[src/rtl/grad_read_arbiter_if.sv]
// ---------------------------------------------------------------------------
// grad_read_arbiter_if
// Bundles the requester-side and BRAM-side signals of grad_read_arbiter.
//   req_in/lock_in/addr_in : per-requester read request, burst lock, address
//   gnt_out                : one-hot combinational grant
//   bram_addr_out          : shared address to the x-grad/y-grad BRAM pair
//   bram_x_in/bram_y_in    : BRAM douta words
//   rvalid_out             : one-hot read-data valid, READ_LATENCY after grant
//   rdata_x_out/rdata_y_out: signed read data, zero when no valid
// Modports: slave = arbiter, master = requesters/BRAM environment.
// ---------------------------------------------------------------------------
interface grad_read_arbiter_if #(
  parameter int BIT_DEPTH = 8,
  parameter int DIMENSION = 64,
  parameter int NUM_REQ   = 2,
  localparam int ADDR_W   = $clog2(DIMENSION*DIMENSION)
);
  logic [NUM_REQ-1:0]        req_in;
  logic [NUM_REQ-1:0]        lock_in;
  logic [NUM_REQ*ADDR_W-1:0] addr_in;
  logic [NUM_REQ-1:0]        gnt_out;
  logic [ADDR_W-1:0]         bram_addr_out;
  logic signed [BIT_DEPTH-1:0] bram_x_in;
  logic signed [BIT_DEPTH-1:0] bram_y_in;
  logic [NUM_REQ-1:0]        rvalid_out;
  logic signed [BIT_DEPTH-1:0] rdata_x_out;
  logic signed [BIT_DEPTH-1:0] rdata_y_out;

  modport slave (
    input  req_in, lock_in, addr_in, bram_x_in, bram_y_in,
    output gnt_out, bram_addr_out, rvalid_out, rdata_x_out, rdata_y_out
  );

  modport master (
    output req_in, lock_in, addr_in, bram_x_in, bram_y_in,
    input  gnt_out, bram_addr_out, rvalid_out, rdata_x_out, rdata_y_out
  );
endinterface

[src/rtl/grad_read_arbiter.sv]
// ---------------------------------------------------------------------------
// grad_read_arbiter
// Shares one gradient BRAM pair (common read address) between NUM_REQ
// requesters with round-robin arbitration and an optional burst lock, and
// routes each read word back to its issuer READ_LATENCY cycles after grant.
// Ports:
//   clk_in          : system clock, rising edge
//   rst_in          : synchronous active-high reset
//   bus             : grad_read_arbiter_if.slave (requests, grant, BRAM, rdata)
//   lock_owner_out  : index of current lock holder
//   locked_out      : lock held
//   stall_count_out : cycles with a pending, ungranted request (saturating)
// Optional feature: define GRAD_ARB_STATS_EN to build the stall counter;
// otherwise stall_count_out is tied to zero.
// ---------------------------------------------------------------------------
module grad_read_arbiter #(
  parameter int BIT_DEPTH    = 8,
  parameter int DIMENSION    = 64,
  parameter int NUM_REQ      = 2,
  parameter int READ_LATENCY = 2,
  localparam int ADDR_W      = $clog2(DIMENSION*DIMENSION),
  localparam int IDX_W       = $clog2(NUM_REQ)
) (
  input  logic             clk_in,
  input  logic             rst_in,
  grad_read_arbiter_if.slave bus,
  output logic [IDX_W-1:0] lock_owner_out,
  output logic             locked_out,
  output logic [15:0]      stall_count_out
);

  function automatic logic [IDX_W-1:0] next_idx(input logic [IDX_W-1:0] i);
    if (int'(i) == NUM_REQ-1) return '0;
    else                      return i + 1'b1;
  endfunction

  function automatic logic [15:0] sat_inc16(input logic [15:0] v);
    if (v == 16'hFFFF) return v;
    else               return v + 16'd1;
  endfunction

  logic [IDX_W-1:0]  r_rr;
  logic              r_locked;
  logic [IDX_W-1:0]  r_owner;
  logic [ADDR_W-1:0] r_addr;

  logic [NUM_REQ-1:0] w_gnt;
  logic               w_gnt_any;
  logic [IDX_W-1:0]   w_gnt_idx;
  logic               w_release;
  int                 w_cand;
  logic [IDX_W-1:0]   w_cand_idx;
  logic [ADDR_W-1:0]  w_addr_arr [NUM_REQ];

  for (genvar g = 0; g < NUM_REQ; g++) begin : g_addr
    assign w_addr_arr[g] = bus.addr_in[g*ADDR_W +: ADDR_W];
  end

  // ---- arbitration (combinational grant) ----
  always_comb begin
    w_gnt      = '0;
    w_gnt_any  = 1'b0;
    w_gnt_idx  = '0;
    w_release  = 1'b0;
    w_cand     = 0;
    w_cand_idx = '0;
    if (!rst_in) begin
      if (r_locked) begin
        // Only the owner may be served; its absent request ends the burst
        // and that cycle grants nothing.
        if (bus.req_in[r_owner]) begin
          w_gnt_any = 1'b1;
          w_gnt_idx = r_owner;
        end else begin
          w_release = 1'b1;
        end
      end else begin
        for (int k = 0; k < NUM_REQ; k++) begin
          w_cand = int'(r_rr) + k;
          if (w_cand >= NUM_REQ) w_cand = w_cand - NUM_REQ;
          w_cand_idx = IDX_W'(w_cand);
          if (!w_gnt_any && bus.req_in[w_cand_idx]) begin
            w_gnt_any = 1'b1;
            w_gnt_idx = w_cand_idx;
          end
        end
      end
      if (w_gnt_any) w_gnt[w_gnt_idx] = 1'b1;
    end
  end

  assign bus.gnt_out       = w_gnt;
  // Address follows the grant immediately so the BRAM latency starts in the
  // grant cycle; otherwise hold the last address.
  assign bus.bram_addr_out = w_gnt_any ? w_addr_arr[w_gnt_idx] : r_addr;

  always_ff @(posedge clk_in) begin
    if (rst_in) begin
      r_rr     <= '0;
      r_locked <= 1'b0;
      r_owner  <= '0;
      r_addr   <= '0;
    end else begin
      if (w_release) begin
        r_locked <= 1'b0;
        r_rr     <= next_idx(r_owner);
      end else if (w_gnt_any) begin
        if (bus.lock_in[w_gnt_idx]) begin
          r_locked <= 1'b1;
          r_owner  <= w_gnt_idx;
        end else begin
          r_locked <= 1'b0;
          r_rr     <= next_idx(w_gnt_idx);
        end
      end
      if (w_gnt_any) r_addr <= w_addr_arr[w_gnt_idx];
    end
  end

  assign lock_owner_out = r_owner;
  assign locked_out     = r_locked;

  // ---- tag pipeline: stage _p[0] loads at grant, shifts every cycle ----
  logic [READ_LATENCY-1:0] r_vld_p;
  logic [IDX_W-1:0]        r_id_p [READ_LATENCY];

  always_ff @(posedge clk_in) begin
    if (rst_in) begin
      r_vld_p <= '0;
    end else begin
      r_vld_p[0] <= w_gnt_any;
      for (int s = 1; s < READ_LATENCY; s++) r_vld_p[s] <= r_vld_p[s-1];
    end
  end

  always_ff @(posedge clk_in) begin
    r_id_p[0] <= w_gnt_idx;
    for (int s = 1; s < READ_LATENCY; s++) r_id_p[s] <= r_id_p[s-1];
  end

  // ---- return path: final tag stage steers BRAM data to its requester ----
  always_comb begin
    bus.rvalid_out  = '0;
    bus.rdata_x_out = '0;
    bus.rdata_y_out = '0;
    // Masked during reset so reads granted before reset never surface.
    if (!rst_in && r_vld_p[READ_LATENCY-1]) begin
      bus.rvalid_out[r_id_p[READ_LATENCY-1]] = 1'b1;
      bus.rdata_x_out = bus.bram_x_in;
      bus.rdata_y_out = bus.bram_y_in;
    end
  end

`ifdef GRAD_ARB_STATS_EN
  logic        w_stall;
  logic [15:0] r_stall_cnt;

  assign w_stall = |(bus.req_in & ~w_gnt);

  always_ff @(posedge clk_in) begin
    if (rst_in)       r_stall_cnt <= '0;
    else if (w_stall) r_stall_cnt <= sat_inc16(r_stall_cnt);
  end

  assign stall_count_out = r_stall_cnt;
`else
  assign stall_count_out = '0;
`endif

endmodule
[src/flat_wrapper.sv]
// flat-port wrapper written by rule: the top's interface ports become plain ports
module grad_read_arbiter_flat 
#(
  parameter int BIT_DEPTH    = 8,
  parameter int DIMENSION    = 64,
  parameter int NUM_REQ      = 2,
  parameter int READ_LATENCY = 2,
  localparam int ADDR_W      = $clog2(DIMENSION*DIMENSION),
  localparam int IDX_W       = $clog2(NUM_REQ)
)
  (clk_in, rst_in, lock_owner_out, locked_out, stall_count_out, bus_req_in, bus_lock_in, bus_addr_in, bus_bram_x_in, bus_bram_y_in, bus_gnt_out, bus_bram_addr_out, bus_rvalid_out, bus_rdata_x_out, bus_rdata_y_out);
  grad_read_arbiter_if #(.BIT_DEPTH(BIT_DEPTH), .DIMENSION(DIMENSION), .NUM_REQ(NUM_REQ)) bus_i ();
  input  logic clk_in;
  input  logic rst_in;
  output logic [IDX_W-1:0] lock_owner_out;
  output logic locked_out;
  output logic [15:0] stall_count_out;
  input wire logic [$bits(bus_i.req_in)-1:0] bus_req_in;
  input wire logic [$bits(bus_i.lock_in)-1:0] bus_lock_in;
  input wire logic [$bits(bus_i.addr_in)-1:0] bus_addr_in;
  input wire logic [$bits(bus_i.bram_x_in)-1:0] bus_bram_x_in;
  input wire logic [$bits(bus_i.bram_y_in)-1:0] bus_bram_y_in;
  output wire logic [$bits(bus_i.gnt_out)-1:0] bus_gnt_out;
  output wire logic [$bits(bus_i.bram_addr_out)-1:0] bus_bram_addr_out;
  output wire logic [$bits(bus_i.rvalid_out)-1:0] bus_rvalid_out;
  output wire logic [$bits(bus_i.rdata_x_out)-1:0] bus_rdata_x_out;
  output wire logic [$bits(bus_i.rdata_y_out)-1:0] bus_rdata_y_out;
  assign bus_i.req_in = bus_req_in;
  assign bus_i.lock_in = bus_lock_in;
  assign bus_i.addr_in = bus_addr_in;
  assign bus_i.bram_x_in = bus_bram_x_in;
  assign bus_i.bram_y_in = bus_bram_y_in;
  assign bus_gnt_out = bus_i.gnt_out;
  assign bus_bram_addr_out = bus_i.bram_addr_out;
  assign bus_rvalid_out = bus_i.rvalid_out;
  assign bus_rdata_x_out = bus_i.rdata_x_out;
  assign bus_rdata_y_out = bus_i.rdata_y_out;
  grad_read_arbiter #(.BIT_DEPTH(BIT_DEPTH), .DIMENSION(DIMENSION), .NUM_REQ(NUM_REQ), .READ_LATENCY(READ_LATENCY)) u_core (.clk_in(clk_in), .rst_in(rst_in), .bus(bus_i), .lock_owner_out(lock_owner_out), .locked_out(locked_out), .stall_count_out(stall_count_out));
endmodule
[config.mk]
export PLATFORM = asap7
export DESIGN_NAME = grad_read_arbiter_flat
export DESIGN_NICKNAME = d
export VERILOG_FILES = /design/src/rtl/grad_read_arbiter_if.sv /design/src/rtl/grad_read_arbiter.sv /design/src/flat_wrapper.sv
export SDC_FILE = /design/constraint.sdc
export NUM_CORES = 1
export LEC_CHECK = 0
export ABC_CLOCK_PERIOD_IN_PS = 210
export BUFFER_PORTS_ARGS = -buffer_cell BUFx4_ASAP7_75t_R
export CELL_PAD_IN_SITES_DETAIL_PLACEMENT = 0
export CELL_PAD_IN_SITES_GLOBAL_PLACEMENT = 1
export CORE_UTILIZATION = 31
export CORNER = BC
export CTS_CLUSTER_DIAMETER = 50
export DETAILED_ROUTE_END_ITERATION = 10
export PLACE_DENSITY_LB_ADDON = 0.1
export SKIP_LAST_GASP = 1
export SLEW_MARGIN = 25
export SYNTH_ARGS = -nofsm -noshare
export SYNTH_HDL_FRONTEND = slang
export SYNTH_SLANG_ARGS = --single-unit
export TNS_END_PERCENT = 50
[constraint.sdc]
# times in ps, capacitances in fF
create_clock -name clk_in -period 210 [get_ports clk_in]
set_clock_uncertainty 20 [all_clocks]
set_input_delay 0 -clock clk_in [delete_from_list [all_inputs] [get_ports clk_in]]
set_output_delay 0 -clock clk_in [all_outputs]
set_load 5 [all_outputs]
==> out/metrics.cfg, run 1 <==
[outcome]
status = finished with violations
violations = negative setup slack

[floorplanning]
dieWidth_um = 9.66
io_pins = 96
core_area_um2 = 57.6
die_area_um2 = 93.4
rows = 28
die_h_um = 9.66
initial_core_util_pct = 31.6

[grt]
grt_pass1_wl_um = 837
grt_start_max_net_pins = 18
use_m4_pct = 3.13
grt_pass1_vias = 1954
grt_most_used_layer = M3
grt.overflow.total = 0
use_m3_pct = 15.0
grt_use_m2_pct = 13.1
grtUsageTotal_pct = 7.12

[critical_path]
worstPathArrival_ps = 220
cp-start-kind = register
cp_max_fo = 6
cp.required_ps = 190
worst-setup-path-type = reg2out
endpoint_kind = output pin

[synthesis]
synth_top_area_share_pct = 30.4
avgSynthCellArea_um2 = 0.115
syn-cell-area_um2 = 18.2
synth_area_leaders = DFFHQNx1 30%, OA21x2 15%, OA211x2 9.0%
synth-seq-cells = 19
synthCells = 158
yosysTopAreaCell = DFFHQNx1
yosysWarningCount = 1
yosysSeqAreaShare_pct = 30.4
synth_cell_type_count = 24

[timing]
tightest_slew_ps = 72.3
setup_viol = 13
slew_viol_final = 0
fmax_ghz = 4.16
max_slew_margin_pct = 77.4
rsz0062_at_grt = yes
finalHoldViolations = 0
post-route-min-period_ps = 240
fin_crit_sh_pct = 114
hold_ws_ps = 5.17
fin_ws_ps = -30.4

[routing]
drtIter0Drc = 7
drcViolationCount = 0
wl_um = 532
drt_pass1_iterations = 4
ant_nets = 0
num_vias = 1883
via_per_inst = 5.43
routedWlPerCell_um = 1.53

[cts]
root_buffer = BUFx2
cts_tree = built
htree_num_levels = 1
cts_inserted_buffers = 3
cts_buffer_depth = 2
clkSlewWorstSetupHoldPaths_ps = 24
cts.sinks = 19
insertion_delay_ps = 34

[cells_and_area]
nFillCells = 322
final_cell_mix = 68 x BUFx4, 56 x BUFx2, 26 x OA21x2, 19 x DFFHQNx1, 18 x AND2x2
seq_area_um2 = 5.54
multi_input_area_um2 = 10.9
final_cells = 347
num-nets-final = 338
layout_commonest_cell = BUFx4
area_growth_pct = 80.0
antenna-diode-count = 0
drive_above_1_share_pct = 75.9

[placement]
place_inst = 284
place_ws_ps = -3.49
io_buffers = 79
dp_hpwl_um = 389
gp_congestion = 0.536

[pwr]
power_density_mw_per_mm2 = 14500
ir_worst_vdd_mv = 3.11
leakage_nw = 21.6

[flow_run]
cap_viol_max_count = 0

[min_path]
hold_class = in2reg

## critical path: stages (launching register included)
cell and delay, ps:
DFFHQNx1 51, INVx4 7, OA211x2 27, OR3x2 34
BUFx6f 22, NAND2x2 10, OA21x2 17, BUFx4f 15
## what timing repair did
item | 4_1_cts | 5_1_grt
endpoints found under the setup margin | 13 | 13
cloned | 5 | 0
pin swaps | 6 | 5
setup buffers | 4 | 0
hold buffers | 50 | 0
resized for setup | 33 | 2
endpoints found under the hold margin | 18 | 0
## final timing paths
kind	startpoint	end	slack, ps	cells after the start
min	bus_req_in[0]	u_core.r_rr$_SDFFE_PP0P_	5	5
max	u_core.locked_out$_SDFFE_PP0P_	bus_bram_addr_out[1]	-30	7
max reg2reg	u_core.locked_out$_SDFFE_PP0P_	u_core.lock_owner_out$_SDFFE_PP0P_	-5	7
min reg2reg	u_core.r_id_p[0][0]$_DFF_P_	u_core.r_id_p[0][1]$_DFF_P_	9	1
## synth_stat cells (all sizes together)
master	n
AO211	1
TIELO	1
BUF	27
NAND2	15
OR2	1
OA211	14
AND4	1
AO221	1
OR3	16
OAI21	1
AND3	2
AO21	1
DFFHQN	19
AOI21	1
OA21	26
AND2	18
INV	9
NOR2	4
## where the power goes
part           leakage, nW  internal [mW]  switching (mW)  total [mW]
logic                 18.4          0.136           0.110       0.245
registers             3.06          0.151         0.00897       0.160
clock network        0.174         0.0255          0.0430      0.0685
total                 21.6          0.312           0.162       0.474
## routing by layer
metal,part of all wire [%],vias to the layer above,wire length (um)
M2,35,934,187
M1,-,769,-
M6,0,0,0
M3,46,131,245
M4,11,49,60
M5,7.1,0,38
M7,0,-,0
## metrics by stage
stage          cell area, um2  total power, mW  utilization (%)  setup TNS, ps
2_1_floorplan            18.9            0.297                -              0
6_report                 32.8            0.474             56.9           -351
3_3_place_gp             26.8            0.355             46.6          -23.2
3_5_place_dp             26.8            0.356             46.6          -35.8
4_1_cts                  32.7            0.474             56.8           -355
5_1_grt                  32.8            0.488             56.9           -422
## registers in the layout (all words and copies together) (netlist names)
register               count
u_core.r_addr             12
u_core.r_id_p              2
u_core.r_rr                1
u_core.r_vld_p             2
u_core.locked_out          1
u_core.lock_owner_out      1
## kinds of logic after synthesis
kind of cell	count (synthesis)	share of synthesized area, %
compound gates	45	27.5
buf+inv	36	14.0
simple gates	57	27.9
flops	19	30.4
other cells	1	0.240
## cell type report
type,count,share of cell area (%)
Clock buffer,4,0.890
Inverter,9,1.38
Multi-Input combinational cell,103,33.1
Sequential cell,19,16.9
Tap cell,56,4.98
Tie cell,16,2.14
Timing Repair Buffer,140,40.6
Note: power is estimated with default switching activity, not from simulation.
==> run 2, diff against run 1 <==
Settings changed: CTS_BUF_LIST set to BUFx4_ASAP7_75t_R, MAX_ROUTING_LAYER set to M5, RECOVER_POWER set to 25.
==> run 2 against run 1 <==
The run still ends with negative setup slack unresolved. Global-route usage is 2.4 points higher. Via count is 0.11% higher. Total power is 4.4% higher. Core utilization is 0.10 points higher. Sequential share of layout area hardly changed. Die area stayed put. Combinational power hardly changed. Routed wire length is 0.75% higher. Critical path depth stayed put. Non-clock buffer count is 1 higher. First-iteration DRC count is 86% higher. Critical endpoint is now bus_bram_addr_out[10]. Largest power group unchanged.
==> out/metrics.cfg, run 2 (same netlist as run 1, synthesis figures left out) <==
[cts]
clkSlewWorstSetupHoldPaths_ps = 16  ; -8 ps
insertion_delay_ps = 38  ; +5 ps
cts_buffer_depth = 2  ; unchanged
root_buffer = BUFx4
cts_tree = built
cts_inserted_buffers = 3  ; unchanged
cts.sinks = 19  ; unchanged
htree_num_levels = 1  ; unchanged

[grt]
grtUsageTotal_pct = 9.51  ; +2.4 points
grt_pass1_vias = 1949  ; -0.26%
grt_start_max_net_pins = 18  ; unchanged
grt.overflow.total = 0  ; unchanged
grt_pass1_wl_um = 856  ; +2.3%

[pwr]
p_total_mw = 0.495  ; +4.4%
ir_worst_vdd_mv = 4.00  ; +28%
power_density_mw_per_mm2 = 15100  ; +4.2%
leakage_nw = 21.7  ; +0.42%

[critical_path]
crit_chain = NAND2x1 > OA211x2 > OR3x2 > BUFx6f > NAND2x2 > OA21x2 > BUFx4
cp-endpoint = bus_bram_addr_out[10]
reg2reg_slack_ps = -7  ; -2 ps
endpoint_kind = output pin
rr_worst_depth = 8  ; +1
worstPathArrival_ps = 225  ; +5 ps
critPathLaunch = u_core.lock_owner_out$_SDFFE_PP0P_
path_delay_family = simple AND/OR/NAND/NOR gates
cp-start-kind = register
path_buf_inv = 2  ; -1
cp.required_ps = 190  ; about the same
timing.rr.start = u_core.locked_out$_SDFFE_PP0P_
cp_num_cells = 7  ; unchanged
critPathMaxStageDelay_ps = 47  ; -4 ps
rr_endpoint = u_core.lock_owner_out$_SDFFE_PP0P_
cp_max_fo = 6  ; unchanged
crit_path_top_delay_cell = DFFHQNx1
worst-setup-path-type = reg2out

[floorplanning]
die_h_um = 9.66  ; unchanged
core_area_um2 = 57.6  ; unchanged
rows = 28  ; unchanged
die_area_um2 = 93.4  ; unchanged
dieWidth_um = 9.66  ; unchanged
initial_core_util_pct = 31.6  ; unchanged
io_pins = 96  ; unchanged

[routing]
via_per_inst = 5.42  ; -0.18%
wl_um = 536  ; +0.75%
ant_nets = 0  ; unchanged
drcViolationCount = 0  ; unchanged
routedWlPerCell_um = 1.54  ; +0.46%
drtIter0Drc = 13  ; +6
drt_pass1_iterations = 2  ; -2
num_vias = 1885  ; +0.11%

[timing]
setup_viol = 13  ; unchanged
rsz0062_at_grt = yes
fin_crit_sh_pct = 117  ; +2.4 points
slew_viol_final = 0  ; unchanged
tightest_slew_ps = 71.9  ; -0.361 ps
post-route-min-period_ps = 245  ; +5.01 ps
max_slew_margin_pct = 77.5  ; +0.11 points
fmax_ghz = 4.08  ; -2.0%
fin_ws_ps = -35.4  ; -5.01 ps
finalHoldViolations = 0  ; unchanged

[cells_and_area]
top_regs = u_core.r_addr x12, u_core.r_id_p x2, u_core.r_vld_p x2
drive_above_1_share_pct = 75.3  ; -0.60 points
largest_reg_flops = 12  ; unchanged
postLayoutCellArea_um2 = 32.8  ; +0.18%
antenna-diode-count = 0  ; unchanged
num-nets-final = 339  ; +0.30%
final_cell_mix = 73 x BUFx4, 53 x BUFx2, 26 x OA21x2, 19 x DFFHQNx1, 18 x AND2x2
area_growth_pct = 80.3
layout_commonest_cell = BUFx4
largest-register = u_core.r_addr

[placement]
dp_hpwl_um = 392  ; +0.77%
gp_congestion = 0.597  ; +11%
dpl-instance-area_um2 = 26.8  ; unchanged
io_buffers = 79  ; unchanged

[flow_run]
cap_viol_max_count = 0  ; unchanged

[outcome]
violations = negative setup slack
status = finished with violations

[min_path]
hold_class = in2reg

run 2: changes by cell type in the layout (fill, tap and decap cells not counted), sizes merged:
cell	before	now
BUF	144	145
run 2: timing repair:
item | in CTS | in global routing
setup endpoints to repair | 13 | 13
cloned | 5 | 0
setup buffers | 5 | 0
resized for setup | 22 | 11
endpoints found under the hold margin | 18 | 0
hold buffers | 50 | 0
pin swaps | 7 | 4
run 2: worst min path at each step:
stage                    from                            to  slack (ps)  depth (start not counted)
2_1_floorplan          rst_in  u_core.r_vld_p[1]$_SDFF_PP0_         -25                          1
3_3_place_gp           rst_in  u_core.r_vld_p[1]$_SDFF_PP0_          -4                          2
3_5_place_dp           rst_in  u_core.r_vld_p[1]$_SDFF_PP0_          -4                          2
4_1_cts         bus_req_in[0]      u_core.r_rr$_SDFFE_PP0P_         0.7                          5
5_1_grt        bus_lock_in[1]      u_core.r_rr$_SDFFE_PP0P_           2                          5
6_report       bus_lock_in[1]      u_core.r_rr$_SDFFE_PP0P_           2                          5
run 2: power by group:
part	switching [mW]	internal, mW
Combinational	0.109	0.136
Sequential	0.00889	0.152
Clock	0.0435	0.0456
Total	0.161	0.333
run 2: layout make-up:
cell class                 instances  area, um2
inverter                           9      0.452
tap                               56       1.63
multi-input combinational        103       10.7
tie                               16      0.700
timing repair buffer             141       13.4
sequential                        19       5.54
clock buffer                       4      0.408
fill                             348       24.7
run 2: metal layers:
metal	global-route usage (%)	vias to the layer above	routed length, um
M4	2.99	55	56
M5	3.83	0	44
M3	15.1	125	249
M2	13.7	934	185
M6	-	0	0
M1	-	771	-
M7	-	-	0
run 2: per-stage QoR:
step	instances	utilization, %	setup WS [ps]	hold slack (ps)	TNS (ps)
final	348	57.0	-35.4	1.59	-400
after global routing	348	57.0	-40.5	2.36	-480
after CTS	348	56.5	-34.9	0.653	-410
after detailed placement	284	46.6	-3.97	-4.24	-42.0
after global placement	284	46.6	-2.59	-4.21	-24.0
after floorplan	173	-	6.55	-24.8	0
run 2: worst reg2reg max path: stages (launching register included):
cell	delay (ps)
DFFHQNx1	48
AND3x1	17
AO21x2	25
BUFx6f	18
BUFx3	16
OR3x1	25
AOI21x1	9
BUFx2	15
OA211x2	18
==> run 3, diff against run 2 <==
Settings changed: REMOVE_ABC_BUFFERS set to 1.
==> run 3 against run 2 <==
The flow still finishes with violations (negative setup slack). Critical path type unchanged. Clock power down 8.5%. Highest routed layer unchanged. Via count down 2.0%. Die area unchanged. Sequential power about the same. Cell area up 1.9%. Global-route usage down 0.94 points. Register-to-register slack worse by 15 ps. Non-clock buffer count up 4. Hold slack worse by 1.3 ps. Combinational power up 2%. Flip-flop and latch count unchanged. First-iteration DRC count down 31%.
==> out/metrics.cfg, run 3 (same netlist as run 1, synthesis figures left out) <==
[timing]
hold_ws_ps = 0.264  ; -1.32 ps
finalHoldViolations = 0  ; unchanged
fin_crit_sh_pct = 116  ; -0.61 points
slew_viol_final = 0  ; unchanged
setup_viol = 16  ; +3
fmax_ghz = 4.10  ; +0.52%
max_slew_margin_pct = 78.0  ; +0.46 points
rsz0062_at_grt = yes
tightest_slew_ps = 70.4  ; -1.49 ps
post-route-min-period_ps = 244  ; -1.28 ps
fin_ws_ps = -34.1  ; +1.28 ps

[critical_path]
worst-setup-path-type = reg2out
cp.required_ps = 190  ; about the same
cp_max_fo = 6  ; unchanged
endpoint_kind = output pin
worstPathArrival_ps = 224  ; about the same
cp-start-kind = register

[pwr]
pwr-share-comb_pct = 50.8  ; +1.2 points
leakage_nw = 22.3  ; +2.7%
swShare_pct = 33.4  ; +0.83 points
ir_worst_vdd_mv = 3.37  ; -16%
p_sw_mw = 0.165  ; +2.2%
intPower_mw = 0.328  ; -1.5%
power_density_mw_per_mm2 = 14700  ; -2.2%
clkPwrFrac_pct = 16.5  ; -1.5 points
seqPwrFrac_pct = 32.6  ; +0.2 points

[cells_and_area]
utilization_pct = 58.1  ; +1.1 points
postLayoutCellArea_um2 = 33.4  ; +1.9%
drive_above_1_share_pct = 76.4  ; +1.0 points
antenna-diode-count = 0  ; unchanged
largest-register = u_core.r_addr
num-nets-final = 343  ; +1.2%
layout_commonest_cell = BUFx4
final_cell_mix = 70 x BUFx4, 54 x BUFx2, 26 x OA21x2, 19 x DFFHQNx1, 18 x AND2x2
area_growth_pct = 83.7
largest_reg_flops = 12  ; unchanged
top_regs = u_core.r_addr x12, u_core.r_id_p x2, u_core.r_vld_p x2

[floorplanning]
io_pins = 96  ; unchanged
core_area_um2 = 57.6  ; unchanged
dieWidth_um = 9.66  ; unchanged
die_h_um = 9.66  ; unchanged
initial_core_util_pct = 31.6  ; unchanged
rows = 28  ; unchanged
die_area_um2 = 93.4  ; unchanged

[min_path]
hold_class = in2reg

[routing]
drt_pass1_iterations = 2  ; unchanged
num_vias = 1847  ; -2.0%
drtIter0Drc = 9  ; -4
via_per_inst = 5.25  ; -3.1%
routedWlPerCell_um = 1.41  ; -8.1%
ant_nets = 0  ; unchanged
wl_um = 498  ; -7.1%
drcViolationCount = 0  ; unchanged

[cts]
root_buffer = BUFx4
insertion_delay_ps = 39  ; about the same
cts_inserted_buffers = 3  ; unchanged
cts.sinks = 19  ; unchanged
cts_buffer_depth = 2  ; unchanged
cts_tree = built
htree_num_levels = 1  ; unchanged
clkSlewWorstSetupHoldPaths_ps = 18  ; about the same

[placement]
dp_hpwl_um = 381  ; -2.8%
dpl-instance-area_um2 = 27.3  ; +1.5%
io_buffers = 79  ; unchanged
gp_congestion = 0.530  ; -11%

[outcome]
violations = negative setup slack
status = finished with violations

[flow_run]
cap_viol_max_count = 0  ; unchanged

[grt]
grt_pass1_wl_um = 794  ; -7.2%
grt_pass1_vias = 1860  ; -4.6%
grtUsageTotal_pct = 8.57  ; -0.94 points
grt_start_max_net_pins = 18  ; unchanged
grt.overflow.total = 0  ; unchanged

run 3: cell count changes in the layout (fill, tap and decap cells not counted), sizes merged:
cell,change
BUF,+3
INV,+1
run 3: metrics by stage:
step | cells | setup slack (ps) | total power, mW | TNS (ps)
global placement | 288 | -2.31 | 0.359 | -23.6
floorplan | 146 | -17.9 | 0.283 | -278
global route | 352 | -40.1 | 0.506 | -525
finish | 352 | -34.1 | 0.493 | -442
CTS | 352 | -34.7 | 0.489 | -437
detailed placement | 288 | -4.82 | 0.360 | -51.2
run 3: final cells by class:
| class | instances | area, um2 |
|---|---|---|
| fillers | 296 | 24.1 |
| clock inverters | 1 | 0.0583 |
| repair buffers | 145 | 13.9 |
| clock buffers | 3 | 0.306 |
| flip-flops and latches | 19 | 5.54 |
| multi-input cells | 103 | 10.9 |
| tie cells | 16 | 0.700 |
| well taps | 56 | 1.63 |
| inverters | 9 | 0.452 |
run 3: repair_timing:
item                                   CTS  global route
endpoints found under the hold margin   18             0
cloned                                   2             0
hold buffers                            52             0
setup buffers                            6             0
gates resized for setup                 32             8
setup endpoints to repair               13            15
pin swaps                                4             2
run 3: power by group through the flow:
stage	clock network [mW]	logic (mW)	registers, mW
CTS	0.0825	0.247	0.160
finish	0.0815	0.251	0.161
floorplan	0	0.120	0.162
global placement	0	0.196	0.163
detailed placement	0	0.197	0.163
global route	0.0856	0.259	0.161
run 3: final timing paths:
path,startpoint,endpoint,slack (ps),depth (start not counted)
worst min-delay path,bus_req_in[0],u_core.r_rr$_SDFFE_PP0P_,0.3,5
worst max register to register,u_core.locked_out$_SDFFE_PP0P_,u_core.lock_owner_out$_SDFFE_PP0P_,-22,8
worst min register to register,u_core.r_id_p[0][0]$_DFF_P_,u_core.r_id_p[0][1]$_DFF_P_,9,1
worst max-delay path,u_core.locked_out$_SDFFE_PP0P_,bus_bram_addr_out[2],-34,7
run 3: critical path: stages, from the launching register on:
cell and delay [ps]:
DFFHQNx1 50, INVx4 7, OA211x2 27, OR3x2 36
BUFx6f 22, NAND2x2 8, OA21x2 18, BUFx6f 14
run 3: per-layer routing:
| metal | up-vias | track usage (%) | routed length (um) |
|---|---|---|---|
| M6 | 0 | - | 0 |
| M3 | 112 | 13.0 | 216 |
| M4 | 34 | 2.99 | 62 |
| M2 | 922 | 13.2 | 185 |
| M1 | 779 | - | - |
| M5 | 0 | 2.98 | 34 |
| M7 | - | - | 0 |
